===== src/rtl/pong_pkg.sv =====
// Shared types for the AI paddle controller: FSM states and the per-difficulty
// tracking parameters (sample delay, cycles per pixel step, deadband).
package pong_pkg;

    typedef enum logic [1:0] {
        ST_OFF    = 2'd0,
        ST_TRACK  = 2'd1,
        ST_RETURN = 2'd2
    } ai_state_e;

    typedef struct packed {
        logic [3:0] delay;
        logic [2:0] ticks_per_px;
        logic [4:0] deadband;
    } diff_cfg_t;

    // Index is the difficulty level: 0 = easy (laggy, slow, sloppy) .. 3 = perfect.
    localparam diff_cfg_t DIFF_TABLE [0:3] = '{
        '{delay: 4'd6, ticks_per_px: 3'd4, deadband: 5'd16},
        '{delay: 4'd4, ticks_per_px: 3'd3, deadband: 5'd8},
        '{delay: 4'd2, ticks_per_px: 3'd2, deadband: 5'd4},
        '{delay: 4'd0, ticks_per_px: 3'd1, deadband: 5'd0}
    };

endpackage


===== src/rtl/ai_delay_line.sv =====
// Ball-sample history: shifts din in on shift_en and exposes the sample taken
// `sel` ticks ago (sel = 0 is the live input).
module ai_delay_line #(
    parameter int DELAY_MAX = 8,
    parameter int Y_W       = 10,
    parameter int RESET_VAL = 240,
    localparam int SEL_W    = (DELAY_MAX > 1) ? $clog2(DELAY_MAX) : 1
) (
    input  logic             clk,
    input  logic             reset,
    input  logic             shift_en,
    input  logic [Y_W-1:0]   din,
    input  logic [SEL_W-1:0] sel,
    output logic [Y_W-1:0]   dout
);

    logic [Y_W-1:0] line_q [1:DELAY_MAX-1];
    logic [Y_W-1:0] line_d [1:DELAY_MAX-1];

    always_comb begin
        line_d = line_q;
        if (shift_en) begin
            line_d[1] = din;
            for (int k = 2; k < DELAY_MAX; k++) begin
                line_d[k] = line_q[k-1];
            end
        end
    end

    // Taps read the pre-shift contents, so tap k on a tick is the sample from k ticks ago.
    always_comb begin
        dout = din;
        for (int k = 1; k < DELAY_MAX; k++) begin
            if (int'(sel) == k) begin
                dout = line_q[k];
            end
        end
    end

    // NOTE: every entry is reset so the paddle starts from a known mid-screen history;
    // the line is tiny, so flops rather than RAM are the right storage here.
    always_ff @(posedge clk or negedge reset) begin
        if (!reset) begin
            for (int k = 1; k < DELAY_MAX; k++) begin
                line_q[k] <= Y_W'(RESET_VAL);
            end
        end else begin
            // NOTE: non-blocking so every stage shifts from the old contents in parallel.
            line_q <= line_d;
        end
    end

endmodule


===== src/rtl/ai_paddle_ctrl.sv =====
// Computer-controlled paddle: follows a delayed ball sample while the ball approaches,
// drifts back to centre otherwise, at a speed/precision set by the difficulty level.
module ai_paddle_ctrl
    import pong_pkg::*;
#(
    parameter int SCREEN_H  = 480,
    parameter int PADDLE_H  = 64,
    parameter int Y_W       = 10,
    parameter int DELAY_MAX = 8
) (
    input  logic           clk,
    input  logic           reset,
    input  logic           game_on,
    input  logic [1:0]     diff,
    input  logic           sample_tick,
    input  logic [Y_W-1:0] ball_y,
    input  logic           ball_toward,
    output logic [Y_W-1:0] position,
    output logic           moving_up,
    output logic           moving_down
);

    localparam int SEL_W = (DELAY_MAX > 1) ? $clog2(DELAY_MAX) : 1;
    localparam int HOME  = (SCREEN_H - PADDLE_H) / 2;
    localparam int PMAX  = SCREEN_H - PADDLE_H;

    localparam logic [Y_W-1:0] HOME_Y     = Y_W'(HOME);
    localparam logic [Y_W-1:0] PMAX_Y     = Y_W'(PMAX);
    localparam logic [Y_W-1:0] HALF_Y     = Y_W'(PADDLE_H / 2);
    localparam logic [Y_W-1:0] HOME_MID_Y = Y_W'(HOME + PADDLE_H / 2);
    localparam logic [Y_W-1:0] MID_Y      = Y_W'(SCREEN_H / 2);
    localparam logic [Y_W-1:0] ONE_Y      = Y_W'(1);

    ai_state_e      state_q, state_d;
    logic [Y_W-1:0] pos_q, pos_d;
    logic [Y_W-1:0] target_q, target_d;
    logic [1:0]     diff_q, diff_d;
    logic [2:0]     tick_q, tick_d;
    logic           dir_q, dir_d;
    logic           up_q, up_d;
    logic           dn_q, dn_d;

    logic [3:0]       delay_lvl;
    logic [SEL_W-1:0] tap_sel;
    logic [Y_W-1:0]   tap_y;
    logic [2:0]       rate;
    logic [4:0]       db_eff;
    logic [Y_W-1:0]   goal;
    logic [Y_W:0]     err;
    logic [Y_W:0]     err_mag;
    logic             go_down;
    logic             want;
    logic             blocked;
    logic             run;
    logic             step;
    logic [2:0]       tick_eff;

    // The tap depth follows the level being latched on this tick, not the old one.
    always_comb begin
        delay_lvl = DIFF_TABLE[diff].delay;
        if (int'(delay_lvl) > DELAY_MAX - 1) begin
            tap_sel = SEL_W'(DELAY_MAX - 1);
        end else begin
            tap_sel = SEL_W'(delay_lvl);
        end
    end

    ai_delay_line #(
        .DELAY_MAX (DELAY_MAX),
        .Y_W       (Y_W),
        .RESET_VAL (SCREEN_H / 2)
    ) u_delay_line (
        .clk      (clk),
        .reset    (reset),
        .shift_en (sample_tick),
        .din      (ball_y),
        .sel      (tap_sel),
        .dout     (tap_y)
    );

    // NOTE: every output of this block gets a default up front so no path infers a latch.
    always_comb begin
        state_d  = state_q;
        pos_d    = pos_q;
        target_d = target_q;
        diff_d   = diff_q;
        tick_d   = '0;
        dir_d    = dir_q;
        up_d     = 1'b0;
        dn_d     = 1'b0;

        if (sample_tick) begin
            target_d = tap_y;
            diff_d   = diff;
        end

        if (!game_on) begin
            state_d = ST_OFF;
        end else if (ball_toward) begin
            state_d = ST_TRACK;
        end else begin
            state_d = ST_RETURN;
        end

        rate    = DIFF_TABLE[diff_q].ticks_per_px;
        db_eff  = (state_q == ST_RETURN) ? 5'd0 : DIFF_TABLE[diff_q].deadband;
        goal    = (state_q == ST_TRACK) ? target_q : HOME_MID_Y;
        err     = {1'b0, goal} - {1'b0, pos_q + HALF_Y};
        err_mag = err[Y_W] ? -err : err;
        go_down = !err[Y_W];

        // game_on gates motion directly so a pause freezes the paddle on the very next edge.
        want    = game_on && (state_q != ST_OFF) && (err_mag > (Y_W+1)'(db_eff));
        blocked = go_down ? (pos_q == PMAX_Y) : (pos_q == '0);
        run     = want && !blocked;

        tick_eff = (dir_q != go_down) ? 3'd0 : tick_q;
        step     = run && (tick_eff >= rate - 3'd1);

        if (run) begin
            dir_d  = go_down;
            tick_d = step ? 3'd0 : tick_eff + 3'd1;
        end

        if (step) begin
            pos_d = go_down ? pos_q + ONE_Y : pos_q - ONE_Y;
            up_d  = !go_down;
            dn_d  = go_down;
        end
    end

    always_ff @(posedge clk or negedge reset) begin
        if (!reset) begin
            state_q  <= ST_OFF;
            pos_q    <= HOME_Y;
            target_q <= MID_Y;
            diff_q   <= 2'd0;
            tick_q   <= 3'd0;
            dir_q    <= 1'b0;
            up_q     <= 1'b0;
            dn_q     <= 1'b0;
        end else begin
            state_q  <= state_d;
            pos_q    <= pos_d;
            target_q <= target_d;
            diff_q   <= diff_d;
            tick_q   <= tick_d;
            dir_q    <= dir_d;
            up_q     <= up_d;
            dn_q     <= dn_d;
        end
    end

    assign position    = pos_q;
    assign moving_up   = up_q;
    assign moving_down = dn_q;

endmodule


===== config.mk =====
export PLATFORM = asap7
export DESIGN_NAME = ai_paddle_ctrl
export DESIGN_NICKNAME = d
export VERILOG_FILES = /design/src/rtl/pong_pkg.sv /design/src/rtl/ai_delay_line.sv /design/src/rtl/ai_paddle_ctrl.sv
export SDC_FILE = /design/constraint.sdc
export NUM_CORES = 1
export LEC_CHECK = 0
export ABC_AREA = 1
export BUFFER_PORTS_ARGS = -buffer_cell BUFx2_ASAP7_75t_R
export CORE_MARGIN = 0.5
export CORE_UTILIZATION = 38
export CORNER = TC
export DETAILED_ROUTE_END_ITERATION = 7
export PLACE_DENSITY = 0.53
export SLEW_MARGIN = 10
export SYNTH_ARGS = -nofsm -noshare
export SYNTH_HDL_FRONTEND = slang
export SYNTH_SLANG_ARGS = --single-unit

===== constraint.sdc =====
# times in ps, capacitances in fF
create_clock -name clk -period 784 [get_ports clk]
set_input_delay 78.4 -clock clk [delete_from_list [all_inputs] [get_ports clk]]
set_output_delay 78.4 -clock clk [all_outputs]
set_load 1 [all_outputs]

Word-level counts from Yosys, hierarchy flattened
Cells that the tools add are included.
{ "totals": {"out_inout_bits": 12, "word_cells": 74, "reg_bits": 100} }
{ "op_classes": {"reduce_logical": 8, "add_sub_neg": 7, "n_lt_le_gt_ge": 5, "n_mux": 26, "bitwise": 2, "eq_ne": 11} }
{ "op_table": {"columns": ["op", "n"], "rows": [
  ["2-to-1 mux 10 bit", 9],
  ["binary-select mux 12 bit (select 2 bit)", 2],
  ["2-to-1 mux 12 bit", 2],
  ["2-to-1 mux 8 bit", 2],
  ["== test 3 bit (second input constant)", 4],
  ["2-to-1 mux 3 bit", 4],
  ["> comparator 11 x 5 -> 1 bit", 1],
  ["2-to-1 mux 11 bit", 1],
  ["negation 11 bit", 1],
  ["subtractor 10 x 10 -> 11 bit", 1],
  ["adder 10 x 1 -> 10 bit (second input constant)", 1],
  ["adder 10 x 6 -> 10 bit (second input constant)", 1],
  ["== test 10 x 9 -> 1 bit (second input constant)", 1],
  ["logical NOT 10 bit", 1],
  ["subtractor 10 x 1 -> 10 bit (second input constant)", 1],
  ["== test 3 x 2 -> 1 bit (second input constant)", 2],
  ["greater-or-equal comparator 3 bit (second input constant)", 2],
  ["inverter 2 -> 3 bit", 2],
  ["2-to-1 mux 5 bit", 1],
  ["> comparator 4 x 3 -> 1 bit (second input constant)", 1],
  ["logical AND 1 bit", 4],
  ["2-to-1 mux 2 bit", 2],
  ["adder 3 x 1 -> 3 bit (second input constant)", 1],
  ["== test 3 x 1 -> 1 bit (second input constant)", 1],
  ["8 further kinds", 11]
]} }

Longest topological paths before layout
Gate-level depths: netlist of the first run.
{ "logic_depth": {"word_depth": 14, "depth_mapped": 20, "mapped_depth_nobuf": 19} }

By module
A second synthesis of the first run with hierarchy kept.
{ "unflattened": {"cells_unflattened": 824, "hier_area_um2": 107.382} }
{ "by_module_without_submodules": {"columns": ["mod", "area_each_um2", "n_inst", "cells_each"], "rows": [
  ["ai_delay_line", 59.224, 1, 434],
  ["ai_paddle_ctrl", 48.158, 1, 390]
]} }

Least setup slack after synthesis of the first run
No wires, ideal clock.
{ "synth_timing": {"path_kind": "register to register", "from": "reg state_q[1]", "to": "reg pos_q[2], in the netlist position[2]", "setup_slack_ps": 289.5, "arrival_time_ps": 466.7, "stages_incl_launch_ff": 19, "path_buffers": 1, "setup_time_ps": 27.8, "cell_sequence": "DFFASRHQNx1 INVx5 NOR2x2 BUFx12f AOI21x1 OAI21x1 OAI21x1 NOR2x1 OAI21x1 NOR2x2 NAND3x2 NAND2x2 NOR2x1 NOR2x1 NAND2x1 NOR2x1 AOI21x1 NAND2x2 OAI21x1"} }
{ "synth_via": {"elab_chain_len": 9} }
{ "synth_lines": {"columns": ["element", "line", "rtl"], "rows": [
  ["from (decl)", "ai_paddle_ctrl.sv:34", "ai_state_e state_q, state_d;"],
  ["from (signal assigned)", "ai_paddle_ctrl.sv:143", "state_q <= state_d;"],
  ["== test 2 x 1 -> 1 bit", "ai_paddle_ctrl.sv:107", "goal = (state_q == ST_TRACK) ? target_q : HOME_MID_Y;"],
  ["2-to-1 mux 10 bit", "ai_paddle_ctrl.sv:107", null],
  ["subtractor 10 x 10 -> 11 bit", "ai_paddle_ctrl.sv:108", "err = {1'b0, goal} - {1'b0, pos_q + HALF_Y};"],
  ["negation 11 bit", "ai_paddle_ctrl.sv:109", "err_mag = err[Y_W] ? -err : err;"],
  ["2-to-1 mux 11 bit", "ai_paddle_ctrl.sv:109", null],
  ["> comparator 11 x 5 -> 1 bit", "ai_paddle_ctrl.sv:113", "want = game_on && (state_q != ST_OFF) && (err_mag > (Y_W+1)'(db_eff));"],
  ["logical AND 1 bit", "ai_paddle_ctrl.sv:113", null],
  ["logical AND 1 bit", "ai_paddle_ctrl.sv:115", "run = want && !blocked;"],
  ["logical AND 1 bit", "ai_paddle_ctrl.sv:118", "step = run && (tick_eff >= rate - 3'd1);"],
  ["to (signal assigned)", "ai_paddle_ctrl.sv:144", "pos_q <= pos_d;"],
  ["to (decl)", "ai_paddle_ctrl.sv:35", "logic [Y_W-1:0] pos_q, pos_d;"]
]} }
Several ways; a longest one is shown, not always the timed one.
A chain may end at the register's enable or synchronous reset.

Final worst setup path of the first run
{ "layout_timing": {"from": "reg state_q[0]", "to": "reg pos_q[2], in the netlist position[2]"} }
Same word-level chain as after synthesis.

==> results of run 1 <==
[cell type report]
class                      count  area, um2  area share
tap                          110       3.21      0.0333
multi-input combinational    445       48.1       0.499
clock inverter                 5      0.977      0.0101
clock buffer                  11       1.27      0.0132
inverter                      58       2.68      0.0279
timing repair buffer          32       2.46      0.0256
sequential                    89       33.7       0.350
tie                           89       3.89      0.0404
[path summary, 6_finish.rpt]
path	from	endpoint	slack, ps	cells after the start
setup / recovery	state_q[0]$_DFF_PN0_	position[2]$_DFFE_PN0P_	176	16
hold / removal	ball_toward	state_q[1]$_DFF_PN0_	21	2
setup reg to reg	state_q[0]$_DFF_PN0_	position[2]$_DFFE_PN0P_	176	16
hold reg to reg	u_delay_line.line_q[17]$_DFFE_PN1P_	u_delay_line.line_q[17]$_DFFE_PN1P_	56	1
max in group asynchronous	reset	u_delay_line.line_q[14]$_DFFE_PN1P_	573	2
min in group asynchronous	reset	u_delay_line.line_q[48]$_DFFE_PN0P_	30	1
[worst register-to-register path, stage by stage, from the launching register on]
cell         delay [ps]
DFFASRHQNx1          94
INVx2                21
NAND2x2              30
NOR2x1               31
XNOR2x1              40
NAND2x2              25
NOR2x1               19
AOI21x1              15
BUFx3                48
XNOR2x2              46
NAND2x1              16
NAND2x1              14
AO21x1               22
OAI21x1              56
INVx1                53
NAND2x2              37
OAI21x1              26
[cells in the mapped netlist]
master / number
XOR2x1: 1
BUFx3: 3
AO221x1: 1
OR3x1: 2
AO21x1: 54
AND2x2: 41
OR2x2: 3
AOI21x1: 58
BUFx12f: 1
OAI21x1: 45
NAND3x2: 1
NAND2x1: 57
XOR2x2: 24
OAI22x1: 1
INVx5: 1
NOR2x1: 71
XNOR2x1: 1
NOR3x1: 4
NAND3x1: 11
NOR2x2: 6
AOI22x1: 10
DFFASRHQNx1: 89
OA21x2: 24
INVx1: 52
NAND2x2: 6
INVx2: 5
XNOR2x2: 11
AND4x1: 1
AND5x1: 2
BUFx6f: 2
FAx1: 1
AND3x1: 7
AO31x2: 1
BUFx2: 26
TIEHIx1: 1
MAJx2: 1
[through the flow]
stage | util | setup slack, ps | total power [W] | cells | area [um2]
final | 0.430 | 176 | 0.000790 | 839 | 96.3
after global routing | 0.430 | 148 | 0.000826 | 839 | 96.3
after CTS | 0.430 | 174 | 0.000796 | 839 | 96.3
after detailed placement | 0.420 | 177 | 0.000710 | 823 | 94.1
after global placement | 0.420 | 185 | 0.000705 | 823 | 94.1
after floorplan | - | 289 | 0.000662 | 713 | 91.1
[power by group]
part | switching (W) | internal (W)
Sequential | 0.0000290 | 0.000141
Combinational | 0.000302 | 0.000232
Clock | 0.0000524 | 0.0000338
[sequential cells by signal, indices dropped and copies added (netlist names)]
register,count
diff_q,2
dir_q,1
moving_down,1
moving_up,1
position,10
state_q,2
target_q,10
tick_q,2
u_delay_line.line_q,60
[logic make-up (layout without fill, tap and decap cells)]
kind of cell    Yosys count  count (layout)  share of synthesized area
simple gates            212             212                      0.236
buf+inv                  90             106                     0.0617
flops                    89              89                      0.387
compound gates          194             194                      0.243
xor+xnor                 37              37                     0.0683
fa+ha+maj                 2               2                    0.00384
other cells               1              89                   0.000501
[layer usage]
metal	GRT usage	wire length (um)
M6	0	0
M7	0	0
M4	0.0171	72
M3	0.145	758
M5	0.0139	22
M2	0.185	659
[layout by cell type (no fill, tap or decap), drive strengths merged, types with 3 or more instances in the layout]
cell type	count
AOI22	10
AND3	7
DFFASRHQN	89
AND2	41
NAND2	63
NOR2	77
BUF	43
XOR2	25
AO21	54
XNOR2	12
TIEHI	89
NOR3	4
NAND3	12
AOI21	58
OAI21	45
OA21	24
INV	61
OR2	3
==> reports/metrics.cfg, run 1 <==
[outcome]
status = finished, final reports clean

[floorplanning]
die_width_um = 16.2
die_h_um = 16.2
io_pins = 29
die-area_um2 = 261
fp-row-count = 55
coreArea_um2 = 224
start_util = 0.390

[setup_path]
cp_data_arrival_time_ps = 657
cp_cell_sequence = INVx2 -> NAND2x2 -> NOR2x1 -> XNOR2x1 -> NAND2x2 -> NOR2x1 -> AOI21x1 -> BUFx3 -> XNOR2x2 -> NAND2x1 -> NAND2x1 -> AO21x1 -> OAI21x1 -> INVx1 -> NAND2x2 -> OAI21x1
crit_path_end_kind = flop
crit_buf_inv = 3
critPathKind = flop to flop
required_ps = 833
cpPeakStageDelay_ps = 94
critPathSlowestCell = DFFASRHQNx1
startpoint_type = flop
crit_fanout = 20
crit_path_frequent_cell = NAND2x2
cp_top_family = simple AND/OR/NAND/NOR gates

[layout]
n_antenna_cell = 0
layout.nets = 742
fillers = 1146
area_growth_pct = 10.4
drive_above_1_share = 0.237

[synth]
synth_cells = 625
synth_top_area_share = 0.387
mappedNetlistArea_um2 = 87.2
ys_warn_count = 1
ys_seq_area_frac = 0.387
yosys.area.top_type = DFFASRHQNx1
synth_cell_types = 36
syn_avg_cell_area_um2 = 0.140
yosys-top-cells-area = DFFASRHQNx1, AOI21x1, NOR2x1
synth_seq_cells = 89

[place]
dp_hpwl_mm = 1.11
portBuffers = 28
globalplace.congestion = 0.575

[routing]
via_per_inst = 6.44
route.detailed.drc = 0
wire_per_inst_um = 1.80
drt-initial-drc-count = 109
vias = 5404
wl_mm = 1.51
drt-pass1-iter-count = 4
drtAntennaViolNets = 0

[pwr]
ir_drop_mv = 3.64
leakage_nw = 57.5
powerDensity_nw_per_um2 = 8200

[global_route]
grt_pass1_vias = 5081
grt_usage = 0.0737
grt_max_degree = 85
gr-total-overflow = 0
grt_pass1_wl_mm = 2.50

[timing]
hold_violations = 0
fin_skew_ps = 6.17
finalSetupTns_ps = 0
timing.final.crit_share = 0.776
fin_crit_ps = 608
final_max_slew_viol_count = 0
max_clock_freq_mhz = 1640
tightest_slew_ps = 236
slew_headroom = 0.261
holdWs_ps = 21.3
final-setup-viol-count = 0
rsz0062_at_grt = false

[cts]
cts_buffers = 9
root_buffer = BUFx4
clockBufferDepth = 2
postCtsHoldBufs = 0
clkTransAtPathRegs_ps = 28
insertion_delay_ps = 69
cts_tree = built
cts_resized = 0
h-tree-depth = 3
clkSinkCount = 89
cts_setup_buffers = 0

[hold_path]
hp-class = input port to flop

[flow_run]
cap_violations = 0

(Power assumes the default switching activity.)
==> run 2: changes to the inputs <==
--- a/config.mk
+++ b/config.mk
@@ -5,13 +5,13 @@
 export SDC_FILE = /design/constraint.sdc
 export NUM_CORES = 1
 export LEC_CHECK = 0
-export ABC_AREA = 1
+export ABC_AREA = 0
 export BUFFER_PORTS_ARGS = -buffer_cell BUFx2_ASAP7_75t_R
 export CORE_MARGIN = 0.5
 export CORE_UTILIZATION = 38
 export CORNER = TC
 export DETAILED_ROUTE_END_ITERATION = 7
-export PLACE_DENSITY = 0.53
+export PLACE_DENSITY = 0.55
 export SLEW_MARGIN = 10
 export SYNTH_ARGS = -nofsm -noshare
 export SYNTH_HDL_FRONTEND = slang
==> constraint.sdc (replaced) <==
# times in ps, capacitances in fF
create_clock -name clk -period 500 [get_ports clk]
set_input_delay 50 -clock clk [delete_from_list [all_inputs] [get_ports clk]]
set_output_delay 50 -clock clk [all_outputs]
set_load 1 [all_outputs]
==> reports/metrics.cfg, run 2 <==
[outcome]
status = finished, violations left
violations = negative setup slack

[layout]
drive_above_1_share = 0.410  ; +0.173
layout.nets = 823  ; +11%
fin_area_um2 = 104  ; +8.0%
area_growth_pct = 20.1
post-route-util = 0.466  ; +0.0359
stdcell_count = 920  ; +9.7%
layout_common_cells = DFFASRHQNx1, TIEHIx1, BUFx3, NAND2x1, OA21x2
n_antenna_cell = 0  ; unchanged
fillers = 1197  ; +4.5%
largest_reg_flops = 60  ; unchanged
largest-register = u_delay_line.line_q

[routing]
drtAntennaViolNets = 0  ; unchanged
drt-initial-drc-count = 93  ; -15%
route.detailed.drc = 0  ; unchanged
wl_m2_um = 729  ; +11%
drt-pass1-iter-count = 3  ; -1
wl_mm = 1.80  ; +19%
vias = 6259  ; +16%
route.m3.wl_um = 899  ; +19%
via_per_inst = 6.80  ; +5.6%
wl_m4_um = 115  ; +60%
wire_per_inst_um = 1.95  ; +8.3%

[pwr]
p_clk_frac = 0.095  ; -0.014
p_int_w = 0.000794  ; +95%
comb_power_share = 0.715  ; +0.039
leakage_nw = 78.7  ; +37%
p_seq_frac = 0.190  ; -0.025
ir_drop_mv = 6.84  ; +88%
power_switching_w = 0.000591  ; +54%
switching_share = 0.427  ; -0.0580
powerDensity_nw_per_um2 = 13300  ; +62%

[hold_path]
min_to = state_q[1]$_DFF_PN0_
hold_depth = 3  ; +1
hp-class = input port to flop
hp-start = ball_toward

[setup_path]
reg2reg_to = position[2]$_DFFE_PN0P_
cp_data_arrival_time_ps = 556  ; -101 ps
startpoint_type = flop
rr_startpoint = position[5]$_DFFE_PN0P_
reg2reg_slack_ps = -8  ; -184 ps
crit_fanout = 7  ; -65%
required_ps = 548  ; -285 ps
r2r_cells = 12  ; -4
critPathKind = flop to flop
crit_path_end_kind = flop

[synth]
synth_top_flop_cell = DFFASRHQNx1
synth_most_common_cell = DFFASRHQNx1
synth_cells = 622  ; -0.48%
synth_compound_area_frac = 0.256  ; +0.0131
synth_xor_area_frac = 0.0591  ; -0.00926
syn_avg_cell_area_um2 = 0.139  ; -0.26%
synthTopCellsByCount = DFFASRHQNx1, NAND2x1, OA21x2
ys_seq_area_frac = 0.390  ; +0.00286
synth_comb_area_leader = compound AO/OA/AOI/OAI gates
yosys-top-cells-area = DFFASRHQNx1, NAND2x1, OA21x2
yosys.area_share.simple = 0.225  ; -0.0109
async_flop_share = 1.00  ; unchanged
mappedNetlistArea_um2 = 86.6  ; -0.74%
ys_warn_count = 1  ; unchanged
synth_seq_cells = 89  ; unchanged
yosys.area_share.adder = 0.00236  ; -0.00149
synth_cell_types = 43  ; +19%
synth_top_area_share = 0.390  ; +0.00286
yosys.area.top_type = DFFASRHQNx1

[floorplanning]
die_h_um = 16.1  ; -0.35%
fp-row-count = 55  ; unchanged
die_width_um = 16.1  ; -0.35%
start_util = 0.388  ; -0.00148
io_pins = 29  ; unchanged
coreArea_um2 = 223  ; -0.36%
die-area_um2 = 259  ; -0.69%

[global_route]
busiest_layer = M2
use_m4 = 0.0175  ; +0.000441
grtUsagem3 = 0.173  ; +0.0278
grt_pass1_vias = 5900  ; +16%
m2_usage = 0.205  ; +0.0195
grt_usage = 0.0854  ; +0.0117
grt_pass1_wl_mm = 2.90  ; +16%
gr-total-overflow = 0  ; unchanged
grt_max_degree = 79  ; -7.1%

[cts]
clkSinkCount = 89  ; unchanged
insertion_delay_ps = 67  ; about the same
clockBufferDepth = 2  ; unchanged
clkTransAtPathRegs_ps = 30  ; +2 ps
cts_buffers = 9  ; unchanged
h-tree-depth = 3  ; unchanged
root_buffer = BUFx4
cts_tree = built

[timing]
hold_violations = 0  ; unchanged
timing.final.crit_share = 1.02  ; +0.240
rsz0062_at_grt = true
final-setup-viol-count = 9  ; +9
final_max_slew_viol_count = 0  ; unchanged
slew_headroom = 0.270  ; +0.00825
tightest_slew_ps = 234  ; -2.64 ps
max_clock_freq_mhz = 1970  ; +20%
finalSetupTns_ps = -33.9  ; -33.9 ps
worst_slack_ps = -8.10  ; -184 ps
fin_skew_ps = 6.04  ; -0.128 ps
fin_crit_ps = 508  ; -100 ps

[place]
dp_hpwl_mm = 1.25  ; +13%
globalplace.congestion = 0.567  ; -1.4%
placed_area_um2 = 99.5  ; +5.8%
place_inst = 882  ; +7.2%
portBuffers = 28  ; unchanged
dpl_worst_slack_ps = -22.8  ; -200 ps

[flow_run]
cap_violations = 0  ; unchanged

==> run 2: kinds of logic after synthesis <==
family / after synthesis
compound gates: 192
fa+ha+maj: 1
xor+xnor: 31
other cells: 1
flops: 89
simple gates: 214
buf+inv: 94
==> run 2: worst max-delay path: stages (launching register included) <==
cell         delay, ps
DFFASRHQNx1         80
NOR3x1              25
XNOR2x2             49
OR4x1               39
OA211x2             38
OA211x2             37
AO21x2              35
INVx4               17
XNOR2x2             39
AO221x2             47
NOR2x2              22
OA211x2             34
XNOR2x1             22
==> run 2: per-stage QoR <==
| step | total power [W] | hold WS, ps |
|---|---|---|
| CTS | 0.00136 | 0.423 |
| floorplan | 0.000990 | 23.3 |
| finish | 0.00138 | 7.73 |
| global placement | 0.00119 | 57.3 |
| detailed placement | 0.00119 | 58.4 |
| global route | 0.00144 | 4.70 |
==> run 2: cell type report <==
cell class / count / area (um2) / share of cell area
inverters: 51 / 2.36 / 0.0227
repair inverters: 1 / 0.0583 / 0.000561
tie cells: 89 / 3.89 / 0.0374
clock inverters: 5 / 0.977 / 0.00939
well taps: 110 / 3.21 / 0.0308
flip-flops and latches: 89 / 33.7 / 0.324
clock buffers: 11 / 1.20 / 0.0115
multi-input cells: 440 / 47.6 / 0.458
repair buffers: 124 / 11.0 / 0.106
==> run 2: layer usage <==
layer / vias up / share of wire
M6: 0 / 0
M4: 35 / 0.064
M1: 2403 / -
M7: - / 0
M3: 304 / 0.50
M2: 3517 / 0.41
M5: 0 / 0.028
==> run 2: worst max path at each step <==
| stage | endpoint | startpoint | slack [ps] |
|---|---|---|---|
| CTS | position[2]$_DFFE_PN0P_ | position[5]$_DFFE_PN0P_ | -5 |
| global route | position[3]$_DFFE_PN0P_ | position[5]$_DFFE_PN0P_ | -18 |
| floorplan | position[6]$_DFFE_PN1P_ | position[5]$_DFFE_PN0P_ | -24 |
| detailed placement | position[0]$_DFFE_PN0P_ | position[6]$_DFFE_PN1P_ | -23 |
| global placement | position[0]$_DFFE_PN0P_ | position[6]$_DFFE_PN1P_ | -16 |
| finish | position[2]$_DFFE_PN0P_ | position[5]$_DFFE_PN0P_ | -8 |
==> run 2: repair_timing <==
action                                  4_1_cts  5_1_grt
setup buffers                                 4        4
endpoints found under the setup margin       14       14
cloned                                        2        1
hold endpoints to repair                      8        4
gates resized for setup                      10        3
hold buffers                                  8        4
pin swaps                                    13       10
==> run 2: power groups by stage <==
stage                     combinational (W)  clock, W  sequential [W]
after floorplan                    0.000727         0        0.000263
after global placement             0.000918         0        0.000269
after detailed placement           0.000924         0        0.000269
after CTS                          0.000962  0.000135        0.000263
after global routing                0.00103  0.000141        0.000266
final                              0.000989  0.000132        0.000263
==> run 3: changes to the inputs <==
--- a/config.mk
+++ b/config.mk
@@ -12,6 +12,7 @@
 export CORNER = TC
 export DETAILED_ROUTE_END_ITERATION = 7
 export PLACE_DENSITY = 0.55
+export RECOVER_POWER = 100
 export SLEW_MARGIN = 10
 export SYNTH_ARGS = -nofsm -noshare
 export SYNTH_HDL_FRONTEND = slang
==> reports/metrics.cfg, run 3 (same netlist as run 2, synthesis figures left out) <==
[outcome]
status = finished, violations left
violations = max-slew violations, negative setup slack

[global_route]
grt_max_degree = 79  ; unchanged
use_m4 = 0.0175  ; unchanged
grtUsagem3 = 0.173  ; unchanged
grt_pass1_vias = 5900  ; unchanged
busiest_layer = M2
gr-total-overflow = 0  ; unchanged
grt_usage = 0.0854  ; unchanged
m2_usage = 0.205  ; unchanged
grt_pass1_wl_mm = 2.90  ; unchanged

[floorplanning]
die_width_um = 16.1  ; unchanged
start_util = 0.388  ; unchanged
io_pins = 29  ; unchanged
fp-row-count = 55  ; unchanged
die_h_um = 16.1  ; unchanged
coreArea_um2 = 223  ; unchanged
die-area_um2 = 259  ; unchanged

[setup_path]
crit_fanout = 7  ; unchanged
cp_cell_sequence = NOR3x1 -> XNOR2x2 -> OR4x1 -> OA211x2 -> OA211x2 -> AO21x2 -> INVx4 -> XNOR2x2 -> AO221x2 -> NOR2x2 -> OA211x2 -> XNOR2x1
reg2reg_to = position[2]$_DFFE_PN0P_
crit_buf_inv = 1  ; unchanged
crit_path_frequent_cell = OA211x2
cp_top_family = compound AO/OA/AOI/OAI gates
cp_data_arrival_time_ps = 556  ; about the same
cp_num_cells = 12  ; unchanged
r2r_cells = 12  ; unchanged
cpPeakStageDelay_ps = 80  ; about the same
reg2reg_slack_ps = -8  ; about the same
critPathSlowestCell = DFFASRHQNx1
crit_path_end_kind = flop
startpoint_type = flop
crit_end = position[2]$_DFFE_PN0P_
crit_path_start = position[5]$_DFFE_PN0P_
required_ps = 548  ; about the same
critPathKind = flop to flop
rr_startpoint = position[5]$_DFFE_PN0P_

[timing]
fin_skew_ps = 6.08  ; +0.0393 ps
final_max_slew_viol_count = 19  ; +19
hold_violations = 0  ; unchanged
tightest_slew_ps = 325  ; +91.2 ps
max_clock_freq_mhz = 1970  ; about the same
holdWs_ps = 7.39  ; -0.347 ps
finalSetupTns_ps = -39.3  ; -5.34 ps
slew_headroom = -0.0154  ; -0.285
rsz0062_at_grt = true
timing.final.crit_share = 1.02  ; about the same
worst_slack_ps = -8.26  ; -0.162 ps
final-setup-viol-count = 9  ; unchanged
fin_crit_ps = 508  ; +0.162 ps

[routing]
drtAntennaViolNets = 0  ; unchanged
wire_per_inst_um = 1.95  ; +0.17%
wl_m4_um = 111  ; -3.5%
drt-pass1-iter-count = 4  ; +1
wl_mm = 1.80  ; +0.17%
vias = 6241  ; -0.29%
route.m3.wl_um = 907  ; +0.89%
via_per_inst = 6.78  ; -0.29%
wl_m2_um = 730  ; +0.14%
route.detailed.drc = 0  ; unchanged
drt-initial-drc-count = 97  ; +4.3%

[layout]
n_antenna_cell = 0  ; unchanged
largest_reg_flops = 60  ; unchanged
post-route-util = 0.465  ; -0.00131
fillers = 1199  ; +0.17%
largest-register = u_delay_line.line_q
stdcell_count = 920  ; unchanged
layout_common_cells = DFFASRHQNx1, TIEHIx1, BUFx3, NAND2x1, OA21x2
drive_above_1_share = 0.407  ; -0.00247
layout.nets = 823  ; unchanged
area_growth_pct = 19.7

[pwr]
leakage_nw = 78.1  ; -0.76%
powerDensity_nw_per_um2 = 13300  ; +0.22%
ir_drop_mv = 6.85  ; +0.25%

[cts]
clkTransAtPathRegs_ps = 30  ; about the same
clockBufferDepth = 2  ; unchanged
insertion_delay_ps = 68  ; about the same
cts_buffers = 9  ; unchanged
clkSinkCount = 89  ; unchanged
root_buffer = BUFx4
h-tree-depth = 3  ; unchanged
cts_tree = built

[place]
globalplace.congestion = 0.567  ; unchanged
dp_hpwl_mm = 1.25  ; unchanged
place_inst = 882  ; unchanged
portBuffers = 28  ; unchanged

[flow_run]
cap_violations = 0  ; unchanged

[hold_path]
hp-start = ball_toward
hp-class = input port to flop

[run 3: what timing repair did]
item | CTS | global route
gates cloned | 2 | 1
setup endpoints to repair | 14 | 14
pin swaps | 13 | 10
setup buffers | 4 | 4
hold endpoints to repair | 8 | 4
resized for setup | 10 | 3
hold buffers | 8 | 4
[run 3: layer usage]
layer | vias up | part of all wire
M1 | 2403 | -
M2 | 3540 | 0.41
M3 | 266 | 0.50
M4 | 32 | 0.062
M5 | 0 | 0.027
M6 | 0 | 0
M7 | - | 0
[run 3: worst min path at each step]
stage / to / slack, ps / cells after the start
after floorplan: position[4]$_DFFE_PN1P_ / 23 / 0
after global placement: u_delay_line.line_q[49]$_DFFE_PN0P_ / 57 / 1
after detailed placement: u_delay_line.line_q[19]$_DFFE_PN0P_ / 58 / 1
after CTS: u_delay_line.line_q[62]$_DFFE_PN0P_ / 0.4 / 2
after global routing: state_q[1]$_DFF_PN0_ / 5 / 3
final: state_q[1]$_DFF_PN0_ / 7 / 3
[run 3: worst register-to-register path, delay by kind of cell, from the launching register on]
family | cells | stage delay, ps
AO/OA/AOI/OAI | 5 | 193
XOR/XNOR | 3 | 111
buffers and inverters | 1 | 18
flip-flops | 1 | 80
AND/OR/NAND/NOR | 3 | 88
[run 3: area by class of cell]
type                       instances  area (um2)  share of cell area
sequential                        89        33.7               0.325
timing repair buffer             124        10.7               0.103
multi-input combinational        440        47.6               0.459
tap                              110        3.21              0.0309
timing repair inverter             1      0.0583            0.000562
tie                               89        3.89              0.0375
clock buffer                      11        1.20              0.0115
clock inverter                     5       0.977             0.00942
inverter                          51        2.33              0.0225
[run 3: per-stage QoR]
| step | area [um2] | worst slack (ps) | total power (W) |
|---|---|---|---|
| after floorplan | 90.7 | -24.2 | 0.000990 |
| after global placement | 99.5 | -16.1 | 0.00119 |
| after detailed placement | 99.5 | -22.8 | 0.00119 |
| after CTS | 103 | -5.46 | 0.00136 |
| after global routing | 104 | -17.8 | 0.00144 |
| final | 104 | -8.26 | 0.00138 |
[run 3: power by group]
part | leakage, nW | internal (W) | switching, W | total, W
Clock | 2.15 | 0.0000501 | 0.0000819 | 0.000132
Combinational | 59.3 | 0.000512 | 0.000476 | 0.000989
Sequential | 16.6 | 0.000230 | 0.0000329 | 0.000263
